$ cat src/rtl/sorter_pkg.sv
// ============================================================================
//  Module   : sorter_pkg
//  Purpose  : Shared types and helpers for the param_sorter block: FSM state
//             encoding, fixed-latency formula and the element compare used by
//             the selection pass.
//  Revision : 1.0  initial parametrised release
// ============================================================================
`default_nettype none

package sorter_pkg;

  typedef enum logic [2:0] {
    IDLE     = 3'd0,
    OUT_RD   = 3'd1,
    OUT_WAIT = 3'd2,
    IN_WAIT  = 3'd3,
    IN_CMP   = 3'd4,
    SWAP_A   = 3'd5,
    SWAP_B   = 3'd6
  } state_t;

  // Cycles from the start-accept edge to the edge that raises ready.
  function automatic int sort_latency(input int depth);
    return 4 * (depth - 1) + depth * (depth - 1);
  endfunction

  // Returns 1 when cand must replace best. Strict compare, so ties keep the
  // earlier index. Operands arrive zero-extended to 64 bits; for signed
  // operation the bits above width are refilled from the element sign bit.
  function automatic logic cmp_better(input logic [63:0] cand,
                                      input logic [63:0] best,
                                      input logic        desc,
                                      input logic        is_signed,
                                      input int          width);
    logic [63:0] c_x;
    logic [63:0] b_x;
    logic        lt;
    logic        gt;
    c_x = cand;
    b_x = best;
    if (is_signed) begin
      for (int k = 0; k < 64; k++) begin
        if (k >= width) begin
          c_x[k] = cand[width-1];
          b_x[k] = best[width-1];
        end
      end
      lt = $signed(c_x) < $signed(b_x);
      gt = $signed(c_x) > $signed(b_x);
    end else begin
      lt = c_x < b_x;
      gt = c_x > b_x;
    end
    return desc ? gt : lt;
  endfunction

endpackage

`default_nettype wire

$ cat src/rtl/sorter_ram.sv
// ============================================================================
//  Module   : sorter_ram
//  Purpose  : DEPTH x DATA_W single-clock RAM, one write port and one
//             registered read port (read-before-write on a shared address).
//             The array has no reset.
//  Ports    : clk            clock
//             we/waddr/wdata write port
//             raddr          read address, sampled every edge
//             rdata          registered read data
//  Revision : 1.0  initial release
// ============================================================================
`default_nettype none

module sorter_ram #(
  parameter  int DATA_W = 8,
  parameter  int DEPTH  = 8,
  localparam int ADDR_W = $clog2(DEPTH)
) (
  input  logic              clk,
  input  logic              we,
  input  logic [ADDR_W-1:0] waddr,
  input  logic [DATA_W-1:0] wdata,
  input  logic [ADDR_W-1:0] raddr,
  output logic [DATA_W-1:0] rdata
);

  logic [DATA_W-1:0] r_mem [DEPTH];
  logic [DATA_W-1:0] r_rdata;

  always_ff @(posedge clk) begin
    if (we) begin
      r_mem[waddr] <= wdata;
    end
    r_rdata <= r_mem[raddr];
  end

  assign rdata = r_rdata;

endmodule

`default_nettype wire

$ cat src/rtl/param_sorter.sv
// ============================================================================
//  Module   : param_sorter
//  Purpose  : In-place selection sorter over an internal RAM. The host loads
//             data while ready=1, pulses start, waits for ready, reads back.
//  Ports    : clk, nrst (async active-low)
//             start, desc       begin sort / direction (latched on accept)
//             wr, addr, datain  host write / read address
//             dataout           host read data, 1-cycle latency
//             ready             1 = idle, host owns memory
//             swap_count        only with SORTER_SWAP_COUNT_EN defined
//  Options  : `define SORTER_SWAP_COUNT_EN adds the swap_count output.
//  Revision : 1.0  initial parametrised release
// ============================================================================
`default_nettype none

module param_sorter
  import sorter_pkg::*;
#(
  parameter  int DATA_W = 8,
  parameter  int DEPTH  = 8,
  parameter  int SIGNED = 0,
  localparam int ADDR_W = $clog2(DEPTH)
) (
  input  logic              clk,
  input  logic              nrst,
  input  logic              start,
  input  logic              desc,
  input  logic              wr,
  input  logic [ADDR_W-1:0] addr,
  input  logic [DATA_W-1:0] datain,
  output logic [DATA_W-1:0] dataout,
`ifdef SORTER_SWAP_COUNT_EN
  output logic [ADDR_W-1:0] swap_count,
`endif
  output logic              ready
);

  localparam logic [ADDR_W-1:0] C_ONE    = ADDR_W'(1);
  localparam logic [ADDR_W-1:0] C_LAST   = ADDR_W'(DEPTH - 1);
  localparam logic [ADDR_W-1:0] C_LAST_I = ADDR_W'(DEPTH - 2);

  state_t            r_state, w_state_nxt;
  logic [ADDR_W-1:0] r_i, w_i_nxt;
  logic [ADDR_W-1:0] r_j, w_j_nxt;
  logic [ADDR_W-1:0] r_best_idx, w_best_idx_nxt;
  logic [DATA_W-1:0] r_best, w_best_nxt;
  logic [DATA_W-1:0] r_cur, w_cur_nxt;
  logic [DATA_W-1:0] r_hold, w_hold_nxt;
  logic              r_desc, w_desc_nxt;
  logic              r_host_sel, w_host_sel_nxt;
  logic              w_accept;
  logic              w_better;

  logic              w_ram_we;
  logic [ADDR_W-1:0] w_ram_waddr;
  logic [DATA_W-1:0] w_ram_wdata;
  logic [ADDR_W-1:0] w_ram_raddr;
  logic [DATA_W-1:0] w_ram_rdata;

  sorter_ram #(
    .DATA_W (DATA_W),
    .DEPTH  (DEPTH)
  ) u_ram (
    .clk   (clk),
    .we    (w_ram_we),
    .waddr (w_ram_waddr),
    .wdata (w_ram_wdata),
    .raddr (w_ram_raddr),
    .rdata (w_ram_rdata)
  );

  assign w_better = cmp_better(64'(w_ram_rdata), 64'(r_best), r_desc,
                               SIGNED != 0, DATA_W);

  // The RAM read register is shared with the FSM. While r_host_sel is set it
  // holds the last host read; otherwise r_hold carries the value dataout had
  // when the sort was accepted (or 0 after reset), so dataout never moves
  // while busy.
  assign dataout = r_host_sel ? w_ram_rdata : r_hold;
  assign ready   = (r_state == IDLE);

  always_ff @(posedge clk or negedge nrst) begin
    if (!nrst) begin
      r_state    <= IDLE;
      r_i        <= '0;
      r_j        <= '0;
      r_best_idx <= '0;
      r_best     <= '0;
      r_cur      <= '0;
      r_hold     <= '0;
      r_desc     <= 1'b0;
      r_host_sel <= 1'b0;
    end else begin
      r_state    <= w_state_nxt;
      r_i        <= w_i_nxt;
      r_j        <= w_j_nxt;
      r_best_idx <= w_best_idx_nxt;
      r_best     <= w_best_nxt;
      r_cur      <= w_cur_nxt;
      r_hold     <= w_hold_nxt;
      r_desc     <= w_desc_nxt;
      r_host_sel <= w_host_sel_nxt;
    end
  end

  always_comb begin
    w_state_nxt    = r_state;
    w_i_nxt        = r_i;
    w_j_nxt        = r_j;
    w_best_idx_nxt = r_best_idx;
    w_best_nxt     = r_best;
    w_cur_nxt      = r_cur;
    w_hold_nxt     = r_hold;
    w_desc_nxt     = r_desc;
    w_host_sel_nxt = r_host_sel;
    w_accept       = 1'b0;
    w_ram_we       = 1'b0;
    w_ram_waddr    = addr;
    w_ram_wdata    = datain;
    w_ram_raddr    = addr;

    case (r_state)
      IDLE: begin
        if (start) begin
          // start wins over a same-cycle write, which is dropped
          w_accept       = 1'b1;
          w_desc_nxt     = desc;
          w_i_nxt        = '0;
          w_hold_nxt     = dataout;
          w_host_sel_nxt = 1'b0;
          w_state_nxt    = OUT_RD;
        end else begin
          // reads every idle cycle; a same-address write returns old data
          w_ram_we       = wr;
          w_host_sel_nxt = 1'b1;
        end
      end
      OUT_RD: begin
        w_ram_raddr = r_i;
        w_state_nxt = OUT_WAIT;
      end
      OUT_WAIT: begin
        w_best_nxt     = w_ram_rdata;
        w_cur_nxt      = w_ram_rdata;
        w_best_idx_nxt = r_i;
        w_j_nxt        = r_i + C_ONE;
        w_ram_raddr    = r_i + C_ONE;
        w_state_nxt    = IN_WAIT;
      end
      IN_WAIT: begin
        // re-issuing the same address keeps mem[j] on the read register
        w_ram_raddr = r_j;
        w_state_nxt = IN_CMP;
      end
      IN_CMP: begin
        if (w_better) begin
          w_best_nxt     = w_ram_rdata;
          w_best_idx_nxt = r_j;
        end
        if (r_j == C_LAST) begin
          w_state_nxt = SWAP_A;
        end else begin
          w_j_nxt     = r_j + C_ONE;
          w_ram_raddr = r_j + C_ONE;
          w_state_nxt = IN_WAIT;
        end
      end
      SWAP_A: begin
        w_ram_we    = (r_best_idx != r_i);
        w_ram_waddr = r_best_idx;
        w_ram_wdata = r_cur;
        w_state_nxt = SWAP_B;
      end
      SWAP_B: begin
        w_ram_we    = (r_best_idx != r_i);
        w_ram_waddr = r_i;
        w_ram_wdata = r_best;
        if (r_i == C_LAST_I) begin
          w_state_nxt = IDLE;
        end else begin
          w_i_nxt     = r_i + C_ONE;
          w_state_nxt = OUT_RD;
        end
      end
      default: begin
        w_state_nxt = IDLE;
      end
    endcase
  end

`ifdef SORTER_SWAP_COUNT_EN
  logic [ADDR_W-1:0] r_swap_cnt;

  always_ff @(posedge clk or negedge nrst) begin
    if (!nrst) begin
      r_swap_cnt <= '0;
    end else if (w_accept) begin
      r_swap_cnt <= '0;
    end else if (r_state == SWAP_A && r_best_idx != r_i) begin
      r_swap_cnt <= r_swap_cnt + C_ONE;
    end
  end

  assign swap_count = r_swap_cnt;
`endif

endmodule

`default_nettype wire

$ cat config.mk
export PLATFORM = asap7
export DESIGN_NAME = param_sorter
export DESIGN_NICKNAME = d
export VERILOG_FILES = /design/src/rtl/sorter_pkg.sv /design/src/rtl/sorter_ram.sv /design/src/rtl/param_sorter.sv
export SDC_FILE = /design/constraint.sdc
export NUM_CORES = 1
export LEC_CHECK = 0
export BUFFER_PORTS_ARGS = -buffer_cell BUFx3_ASAP7_75t_R
export CORE_UTILIZATION = 62
export CORNER = TC
export DETAILED_ROUTE_END_ITERATION = 7
export PLACE_DENSITY = 0.82
export SETUP_SLACK_MARGIN = 20.0
export SYNTH_ARGS = -nofsm -noshare
export SYNTH_HDL_FRONTEND = slang
export SYNTH_SLANG_ARGS = --single-unit
$ cat constraint.sdc
# times in ps, capacitances in fF
create_clock -name clk -period 430 [get_ports clk]
set_input_delay 64.5 -clock clk [delete_from_list [all_inputs] [get_ports clk]]
set_output_delay 64.5 -clock clk [all_outputs]
set_load 1 [all_outputs]
==> results of run 1 <==
[worst max-delay path, cell delays in order (launching register included)]
cell         delay (ps)
DFFASRHQNx1          98
NAND2x2              39
NOR2x1               32
AO222x2              58
NOR2x2               34
BUFx3                38
NAND2x1              10
AO33x2               40
AO221x1              32
[state kept, by name (all words and copies together), names as in the netlist]
name / cells
r_hold: 8
u_ram.rdata: 8
r_best_idx: 3
r_state: 3
r_cur: 8
r_host_sel: 1
u_ram.r_mem: 64
r_best: 8
r_i: 3
r_desc: 1
r_j: 3
[worst paths after layout]
check | from | to | slack (ps) | depth (start not counted)
max | r_state[0] | u_ram.rdata[5] | 41 | 8
min reg2reg | u_ram.rdata[6] | r_best[6] | 56 | 1
max in group asynchronous | nrst | r_best_idx[2] | 393 | 1
max reg2reg | r_state[0] | u_ram.rdata[5] | 41 | 8
min in group clk | desc | r_desc | 10 | 2
min | nrst | r_hold[5] | 2 | 1
[cells in the final DEF, fill, tap and decap left out, types with 9 or more instances in the layout]
cell,count
AOI21x1,27
INVx1,32
OAI22x1,12
BUFx3,40
NOR2x1,83
DFFASRHQNx1,38
OA21x2,26
NAND2x1,58
OR3x1,15
DFFHQNx1,72
AO221x1,11
TIEHIx1,38
AO21x1,81
AND2x2,29
BUFx4,9
AND3x1,20
[logic make-up (layout without fill, tap and decap cells)]
family	after synthesis	count (layout)	synth area share (%)
compound gates	191	191	24.2
xor+xnor	12	12	2.25
fa+ha+maj	2	2	0.307
buf+inv	81	93	8.41
flops	110	110	41.4
other cells	1	38	0.0512
simple gates	221	221	23.3
[Yosys cell counts (all sizes together)]
master	n
AND2	31
AND3	22
AND4	1
AO21	85
AO221	13
AO222	1
AO32	1
AO33	8
AOI21	27
AOI22	4
BUF	46
DFFASRHQN	38
DFFHQN	72
INV	35
MAJ	2
NAND2	59
NOR2	84
NOR3	2
OA21	26
OA211	4
OA22	2
OAI21	8
OAI22	12
OR2	4
OR3	16
OR4	2
TIEHI	1
XNOR2	4
XOR2	8
[power by group]
group / internal (mW) / leakage [nW] / total (mW) / switching, mW
Sequential: 0.574 / 23.3 / 0.741 / 0.166
Combinational: 0.508 / 39.9 / 0.993 / 0.484
Clock: 0.0808 / 2.97 / 0.194 / 0.113
[through the flow]
step	util, %	hold slack, ps
after floorplan	-	43.3
after global placement	64.8	60.4
after detailed placement	64.8	61.6
after CTS	66.9	4.91
after global routing	66.9	0.667
final	66.9	2.36
[layer usage]
metal / routed length, um / part of all wire [%] / vias to the layer above / global-route usage, %
M1: - / - / 2140 / -
M2: 574 / 38 / 3109 / 22.7
M3: 785 / 52 / 322 / 20.6
M4: 129 / 8.5 / 29 / 2.68
M5: 24 / 1.6 / 0 / 1.87
M6: 0 / 0 / 0 / 0
M7: 0 / 0 / - / 0
[area by class of cell]
| cell class | count | share of cell area [%] |
|---|---|---|
| Clock buffer | 11 | 1.72 |
| Clock inverter | 5 | 1.32 |
| Inverter | 35 | 1.76 |
| Multi-Input combinational cell | 426 | 47.3 |
| Sequential cell | 110 | 39.1 |
| Tap cell | 86 | 2.77 |
| Tie cell | 38 | 1.84 |
| Timing Repair Buffer | 42 | 4.19 |
==> flow_summary.toml, run 1 <==
[sta]
tns_ps = 0
drv_slew = 0
fin_worst_skew_ps = 5.92
rsz0062_at_grt = "no"
fmax_ghz = 2.57
period_needed_ps = 389
relSlewSlack_pct = 54.1
worst_pin_slew_ps = 147
setup_viol = 0
hold_violations = 0
setup_ws_ps = 40.9
period_share_pct = 90.5

[clocking]
cts_root_buf = "BUFx4"
cts_setup_buffers = 0
clk_path_buf_depth = 2
cts_resized = 0
cts_tree = "done"
insertion_delay_ps = 70
htree_levels = 3
clk_pin_slew_ps = 34
ctsHoldBuffers = 0
clkSinkCount = 110
numCtsBuffers = 9

[final_layout]
diodes = 0
drive_gt1_share_pct = 24.6
fin_area_um2 = 90.5
multiInputGateArea_um2 = 42.8
seq_area_um2 = 35.4
final_nets = 678
instances_no_fill = 753
num-fill-cells = 679
area_growth_pct = 5.94

[floorplanning]
die_area_um2 = 189
die_h_um = 13.7
dieWidth_um = 13.7
placementRows = 43
core_um2 = 135
start_util_pct = 63.1
io_pins = 25

[flow_run]
maxCapViolCount = 0

[synth]
ys_seq_elements = 110
yosysTopAreaCell = "DFFHQNx1"
syn-instance-count = 618
synth.avg_cell_area_um2 = 0.138
seq_area_frac_synth_pct = 41.4
yosys.area.top_type_share_pct = 24.6
syn-cell-area_um2 = 85.5
yosys-top-cells-area = "DFFHQNx1 25%, DFFASRHQNx1 17%, NOR2x1 8.5%"
yosysWarnings = 1
yosys.cell_types.count = 45

[pwr]
power_density_nw_per_um2 = 21300
p_leak_nw = 66.2
power_mw = 1.93
peakVddDrop_mv = 5.82

[drt]
via_count = 5600
antenna_left = 0
routedWlPerCell_um = 2.01
wl_mm = 1.51
drtPass1Iterations = 4
drc = 0
vias_per_cell = 7.44
first_iter_violations = 176

[global_routing]
grt_pass1_vias = 4992
gr-usage-all-layers_pct = 9.83
grt-ovfl-total = 0
grt_first_pass_wirelength_mm = 2.43
grt_max_degree = 39

[place]
place_ws_ps = 51.0
dp_hpwl_mm = 1.10
gp_congestion = 0.565
dp_cells = 737
port-buffer-count = 24
placed_cell_area_um2 = 87.8

[worst_setup_path]
worstSetupEndpointType = "flip-flop"
arrival_ps = 457
crit_type = "flip-flop to flip-flop"
required_ps = 498
startpoint_type = "flip-flop"
crit_fanout = 15

[hold_path]
hp-class = "input pin to asynchronous set/reset pin"

[status]
status = "complete, no violations"
No activity file was read; power rests on OpenSTA's default activity.
==> run 2: changes to the inputs <==
--- a/config.mk
+++ b/config.mk
@@ -6,10 +6,10 @@
 export NUM_CORES = 1
 export LEC_CHECK = 0
 export BUFFER_PORTS_ARGS = -buffer_cell BUFx3_ASAP7_75t_R
-export CORE_UTILIZATION = 62
+export CORE_UTILIZATION = 47
 export CORNER = TC
 export DETAILED_ROUTE_END_ITERATION = 7
-export PLACE_DENSITY = 0.82
+export PLACE_DENSITY = 0.66
 export SETUP_SLACK_MARGIN = 20.0
 export SYNTH_ARGS = -nofsm -noshare
 export SYNTH_HDL_FRONTEND = slang
==> flow_summary.toml, run 2 (synthesis results as in run 1) <==
[final_layout]
area_growth_pct = 5.39
num-fill-cells = 872
layout_commonest_cell = "NOR2x1"
layout_common_cells = "83 x NOR2x1, 81 x AO21x1, 72 x DFFHQNx1, 58 x NAND2x1"
final_nets = 676
fin_util_pct = 50.6
diodes = 0
fin_area_um2 = 90.1
drive_gt1_share_pct = 24.4
largest_reg_flops = 64
top_register = "u_ram.r_mem"

[drt]
vias_per_cell = 7.15
routedWlPerCell_um = 2.11
via_count = 5452
drtPass1Iterations = 3
antenna_left = 0
drc = 0
wl_mm = 1.61
first_iter_violations = 145

[clocking]
cts_resized = 0
clk_path_buf_depth = 2
clk_pin_slew_ps = 35
numCtsBuffers = 9
htree_levels = 3
cts_setup_buffers = 0
cts_root_buf = "BUFx4"
clkSinkCount = 110
insertion_delay_ps = 70
ctsHoldBuffers = 0
cts_tree = "done"

[pwr]
power_density_nw_per_um2 = 21000
peakVddDrop_mv = 7.10
p_leak_nw = 65.2

[worst_setup_path]
arrival_ps = 462
crit_type = "flip-flop to flip-flop"
required_ps = 498
startpoint_type = "flip-flop"
worstSetupEndpointType = "flip-flop"
crit_fanout = 32
r2r_cells = 7

[sta]
drv_slew = 0
period_share_pct = 91.6
rsz0062_at_grt = "no"
relSlewSlack_pct = 54.2
hold_violations = 0
fin_worst_skew_ps = 6.46
worst_pin_slew_ps = 146
period_needed_ps = 394
fmax_ghz = 2.54
setup_viol = 0
setup_ws_ps = 36.3
tns_ps = 0

[place]
place_ws_ps = 45.1
port-buffer-count = 24
gp_congestion = 0.568
placed_cell_area_um2 = 88.0
dp_hpwl_mm = 1.16

[global_routing]
gr-usage-all-layers_pct = 8.24
grt_pass1_vias = 5007
grt_first_pass_wirelength_mm = 2.54
grt_max_degree = 39
grt-ovfl-total = 0

[floorplanning]
io_pins = 25
core_um2 = 178
placementRows = 49
die_h_um = 15.5
die_area_um2 = 240
dieWidth_um = 15.5
start_util_pct = 48.0

[hold_path]
hp-class = "input pin to asynchronous set/reset pin"

[status]
status = "complete, no violations"

[flow_run]
maxCapViolCount = 0
run 2: changes by cell type in the layout (fill, tap and decap cells not counted), sizes merged:
cell     delta
CKINVDC     -1
BUF         -2
INV         +1
run 2: area by class of cell:
type                    count  area (um^2)  share of cell area, %
well taps                  98         2.86                   3.17
clock buffers              11         1.15                   1.28
tie cells                  38         1.66                   1.85
repair buffers             40         3.62                   4.01
clock inverters             5        0.962                   1.07
flip-flops and latches    110         35.4                   39.3
multi-input cells         426         42.8                   47.6
inverters                  35         1.59                   1.76
run 2: final timing paths:
check / start / to / slack [ps]
min reg2reg: u_ram.rdata[4] / r_best[4] / 60
max in group asynchronous: nrst / r_state[1] / 391
max reg2reg: r_state[0] / u_ram.rdata[6] / 36
max: r_state[0] / u_ram.rdata[6] / 36
min: nrst / r_hold[2] / 3
min in group clk: desc / r_desc / 9
run 2: through the flow:
step	power, mW	hold WS (ps)	instances
2_1_floorplan	1.66	43.3	655
3_3_place_gp	1.72	64.1	747
3_5_place_dp	1.73	63.5	747
4_1_cts	1.89	4.61	763
5_1_grt	1.96	1.79	763
6_report	1.89	3.07	763
run 2: power breakdown:
| part | total [mW] | internal (mW) | switching [mW] |
|---|---|---|---|
| clock network | 0.166 | 0.0554 | 0.111 |
| registers | 0.747 | 0.574 | 0.172 |
| logic | 0.977 | 0.501 | 0.476 |
| total | 1.89 | 1.13 | 0.759 |
run 2: worst max-delay path: stages (launching register included):
cell and delay (ps):
DFFASRHQNx1 96, NAND2x2 38, NOR2x1 32, AO222x2 59, NOR2x2 63, NAND2x1 17, AO33x2 43, AO221x2 36
run 2: metal layers:
layer	wire, um	track usage, %	vias up	share of wire (%)
M4	103	1.95	28	6.4
M5	32	1.91	0	2.0
M7	0	0	-	0
M3	800	16.7	252	50
M2	674	19.5	3036	42
M1	-	-	2136	-
M6	0	0	0	0
==> run 3: changes to the inputs <==
--- a/config.mk
+++ b/config.mk
@@ -9,6 +9,7 @@
 export CORE_UTILIZATION = 47
 export CORNER = TC
 export DETAILED_ROUTE_END_ITERATION = 7
+export MAX_ROUTING_LAYER = M5
 export PLACE_DENSITY = 0.66
 export SETUP_SLACK_MARGIN = 20.0
 export SYNTH_ARGS = -nofsm -noshare
==> constraint.sdc (replaced) <==
# times in ps, capacitances in fF
create_clock -name clk -period 380 [get_ports clk]
set_input_delay 57 -clock clk [delete_from_list [all_inputs] [get_ports clk]]
set_output_delay 57 -clock clk [all_outputs]
set_load 1 [all_outputs]
==> flow_summary.toml, run 3 (synthesis results as in run 1) <==
[global_routing]
grt_first_pass_wirelength_mm = 2.58
grt-ovfl-total = 0
grt_max_degree = 39
gr-usage-all-layers_pct = 10.8
grt_pass1_vias = 5104

[floorplanning]
die_h_um = 15.5
placementRows = 49
start_util_pct = 48.0
die_area_um2 = 240
core_um2 = 178
io_pins = 25
dieWidth_um = 15.5

[drt]
drtPass1Iterations = 4
via_count = 5471
drc = 0
antenna_left = 0
routedWlPerCell_um = 2.06
vias_per_cell = 7.03
first_iter_violations = 93
wl_mm = 1.60

[final_layout]
layout_commonest_cell = "NOR2x1"
fin_util_pct = 52.0
layout_common_cells = "83 x NOR2x1, 81 x AO21x1, 72 x DFFHQNx1, 57 x NAND2x1, 49 x BUFx3"
instances_no_fill = 778
final_nets = 691
area_growth_pct = 8.19
top_register = "u_ram.r_mem"
largest_reg_flops = 64
drive_gt1_share_pct = 26.2
diodes = 0

[sta]
rsz0062_at_grt = "no"
drv_slew = 0
worst_pin_slew_ps = 148
setup_ws_ps = 30.5
fin_worst_skew_ps = 5.23
tns_ps = 0
hold_violations = 0
fmax_ghz = 2.86
setup_viol = 0
relSlewSlack_pct = 53.9
period_needed_ps = 350
period_share_pct = 92.0
whs_ps = 12.0

[pwr]
p_leak_nw = 69.4
peakVddDrop_mv = 6.17
power_density_nw_per_um2 = 24400

[worst_setup_path]
arrival_ps = 416
crit_type = "flip-flop to flip-flop"
worstSetupEndpointType = "flip-flop"
startpoint_type = "flip-flop"
crit_fanout = 16
required_ps = 447

[clocking]
cts_root_buf = "BUFx4"
numCtsBuffers = 9
clk_pin_slew_ps = 32
cts_tree = "done"
htree_levels = 3
clk_path_buf_depth = 2
insertion_delay_ps = 69
clkSinkCount = 110

[hold_path]
hp-class = "input pin to asynchronous set/reset pin"

[status]
status = "complete, no violations"

[place]
dp_hpwl_mm = 1.16
dp_cells = 759
place_ws_ps = 30.1
gp_congestion = 0.630
port-buffer-count = 24

[flow_run]
maxCapViolCount = 0
run 3: cell types whose count changed in the layout (fill, tap and decap cells not counted), sizes merged:
cell | before | now
INV | 38 | 36
BUF | 51 | 69
CKINVDC | 2 | 1
run 3: critical path, cell delays in order (launching register included):
cell and delay (ps):
DFFASRHQNx1 80, BUFx3 33, OR2x2 22, AND3x1 29, AO32x1 34, OA211x2 36
AND3x1 27, BUFx3 36, NOR2x1 17, AO21x2 27
run 3: worst paths after layout:
path                       cells after the start  slack [ps]           start           endpoint
setup / recovery                               9          30      r_state[0]  u_ram.r_mem[5][3]
hold / removal                                 2          12            nrst          r_hold[3]
setup reg to reg                               9          30      r_state[0]  u_ram.r_mem[5][3]
hold reg to reg                                1          59  u_ram.rdata[6]          r_best[6]
max in group asynchronous                      2         330            nrst         r_state[2]
min in group clk                               3          20            desc             r_desc
run 3: power breakdown:
| group | switching [mW] | internal, mW |
|---|---|---|
| registers | 0.169 | 0.650 |
| logic | 0.577 | 0.600 |
| clock network | 0.119 | 0.139 |
| total | 0.865 | 1.39 |
run 3: timing repair:
action                                  in CTS  in global routing
hold buffers                                 1                  1
endpoints found under the setup margin       0                 13
setup buffers                                0                  1
resized for setup                            0                  2
hold endpoints to repair                     1                  1
run 3: cell type report:
type | count | area, um^2
clock buffers | 14 | 2.51
clock inverters | 2 | 0.452
fillers | 877 | 85.4
inverters | 35 | 1.59
multi-input cells | 426 | 43.0
flip-flops and latches | 110 | 35.4
well taps | 98 | 2.86
tie cells | 38 | 1.66
repair buffers | 55 | 5.02
run 3: layer usage:
metal | share of wire (%) | vias up | wire length (um) | GRT usage (%)
M2 | 41 | 3038 | 655 | 19.4
M3 | 51 | 245 | 817 | 17.1
M6 | 0 | 0 | 0 | -
M7 | 0 | - | 0 | -
M5 | 1.4 | 0 | 23 | 1.48
M4 | 6.6 | 22 | 106 | 2.27
M1 | - | 2166 | - | -
run 3: per-stage QoR:
step / power (mW) / instance area [um^2]
6_report: 2.25 / 92.5
5_1_grt: 2.33 / 92.5
4_1_cts: 2.25 / 92.2
3_5_place_dp: 2.00 / 89.1
3_3_place_gp: 1.98 / 89.1
2_1_floorplan: 1.88 / 87.1
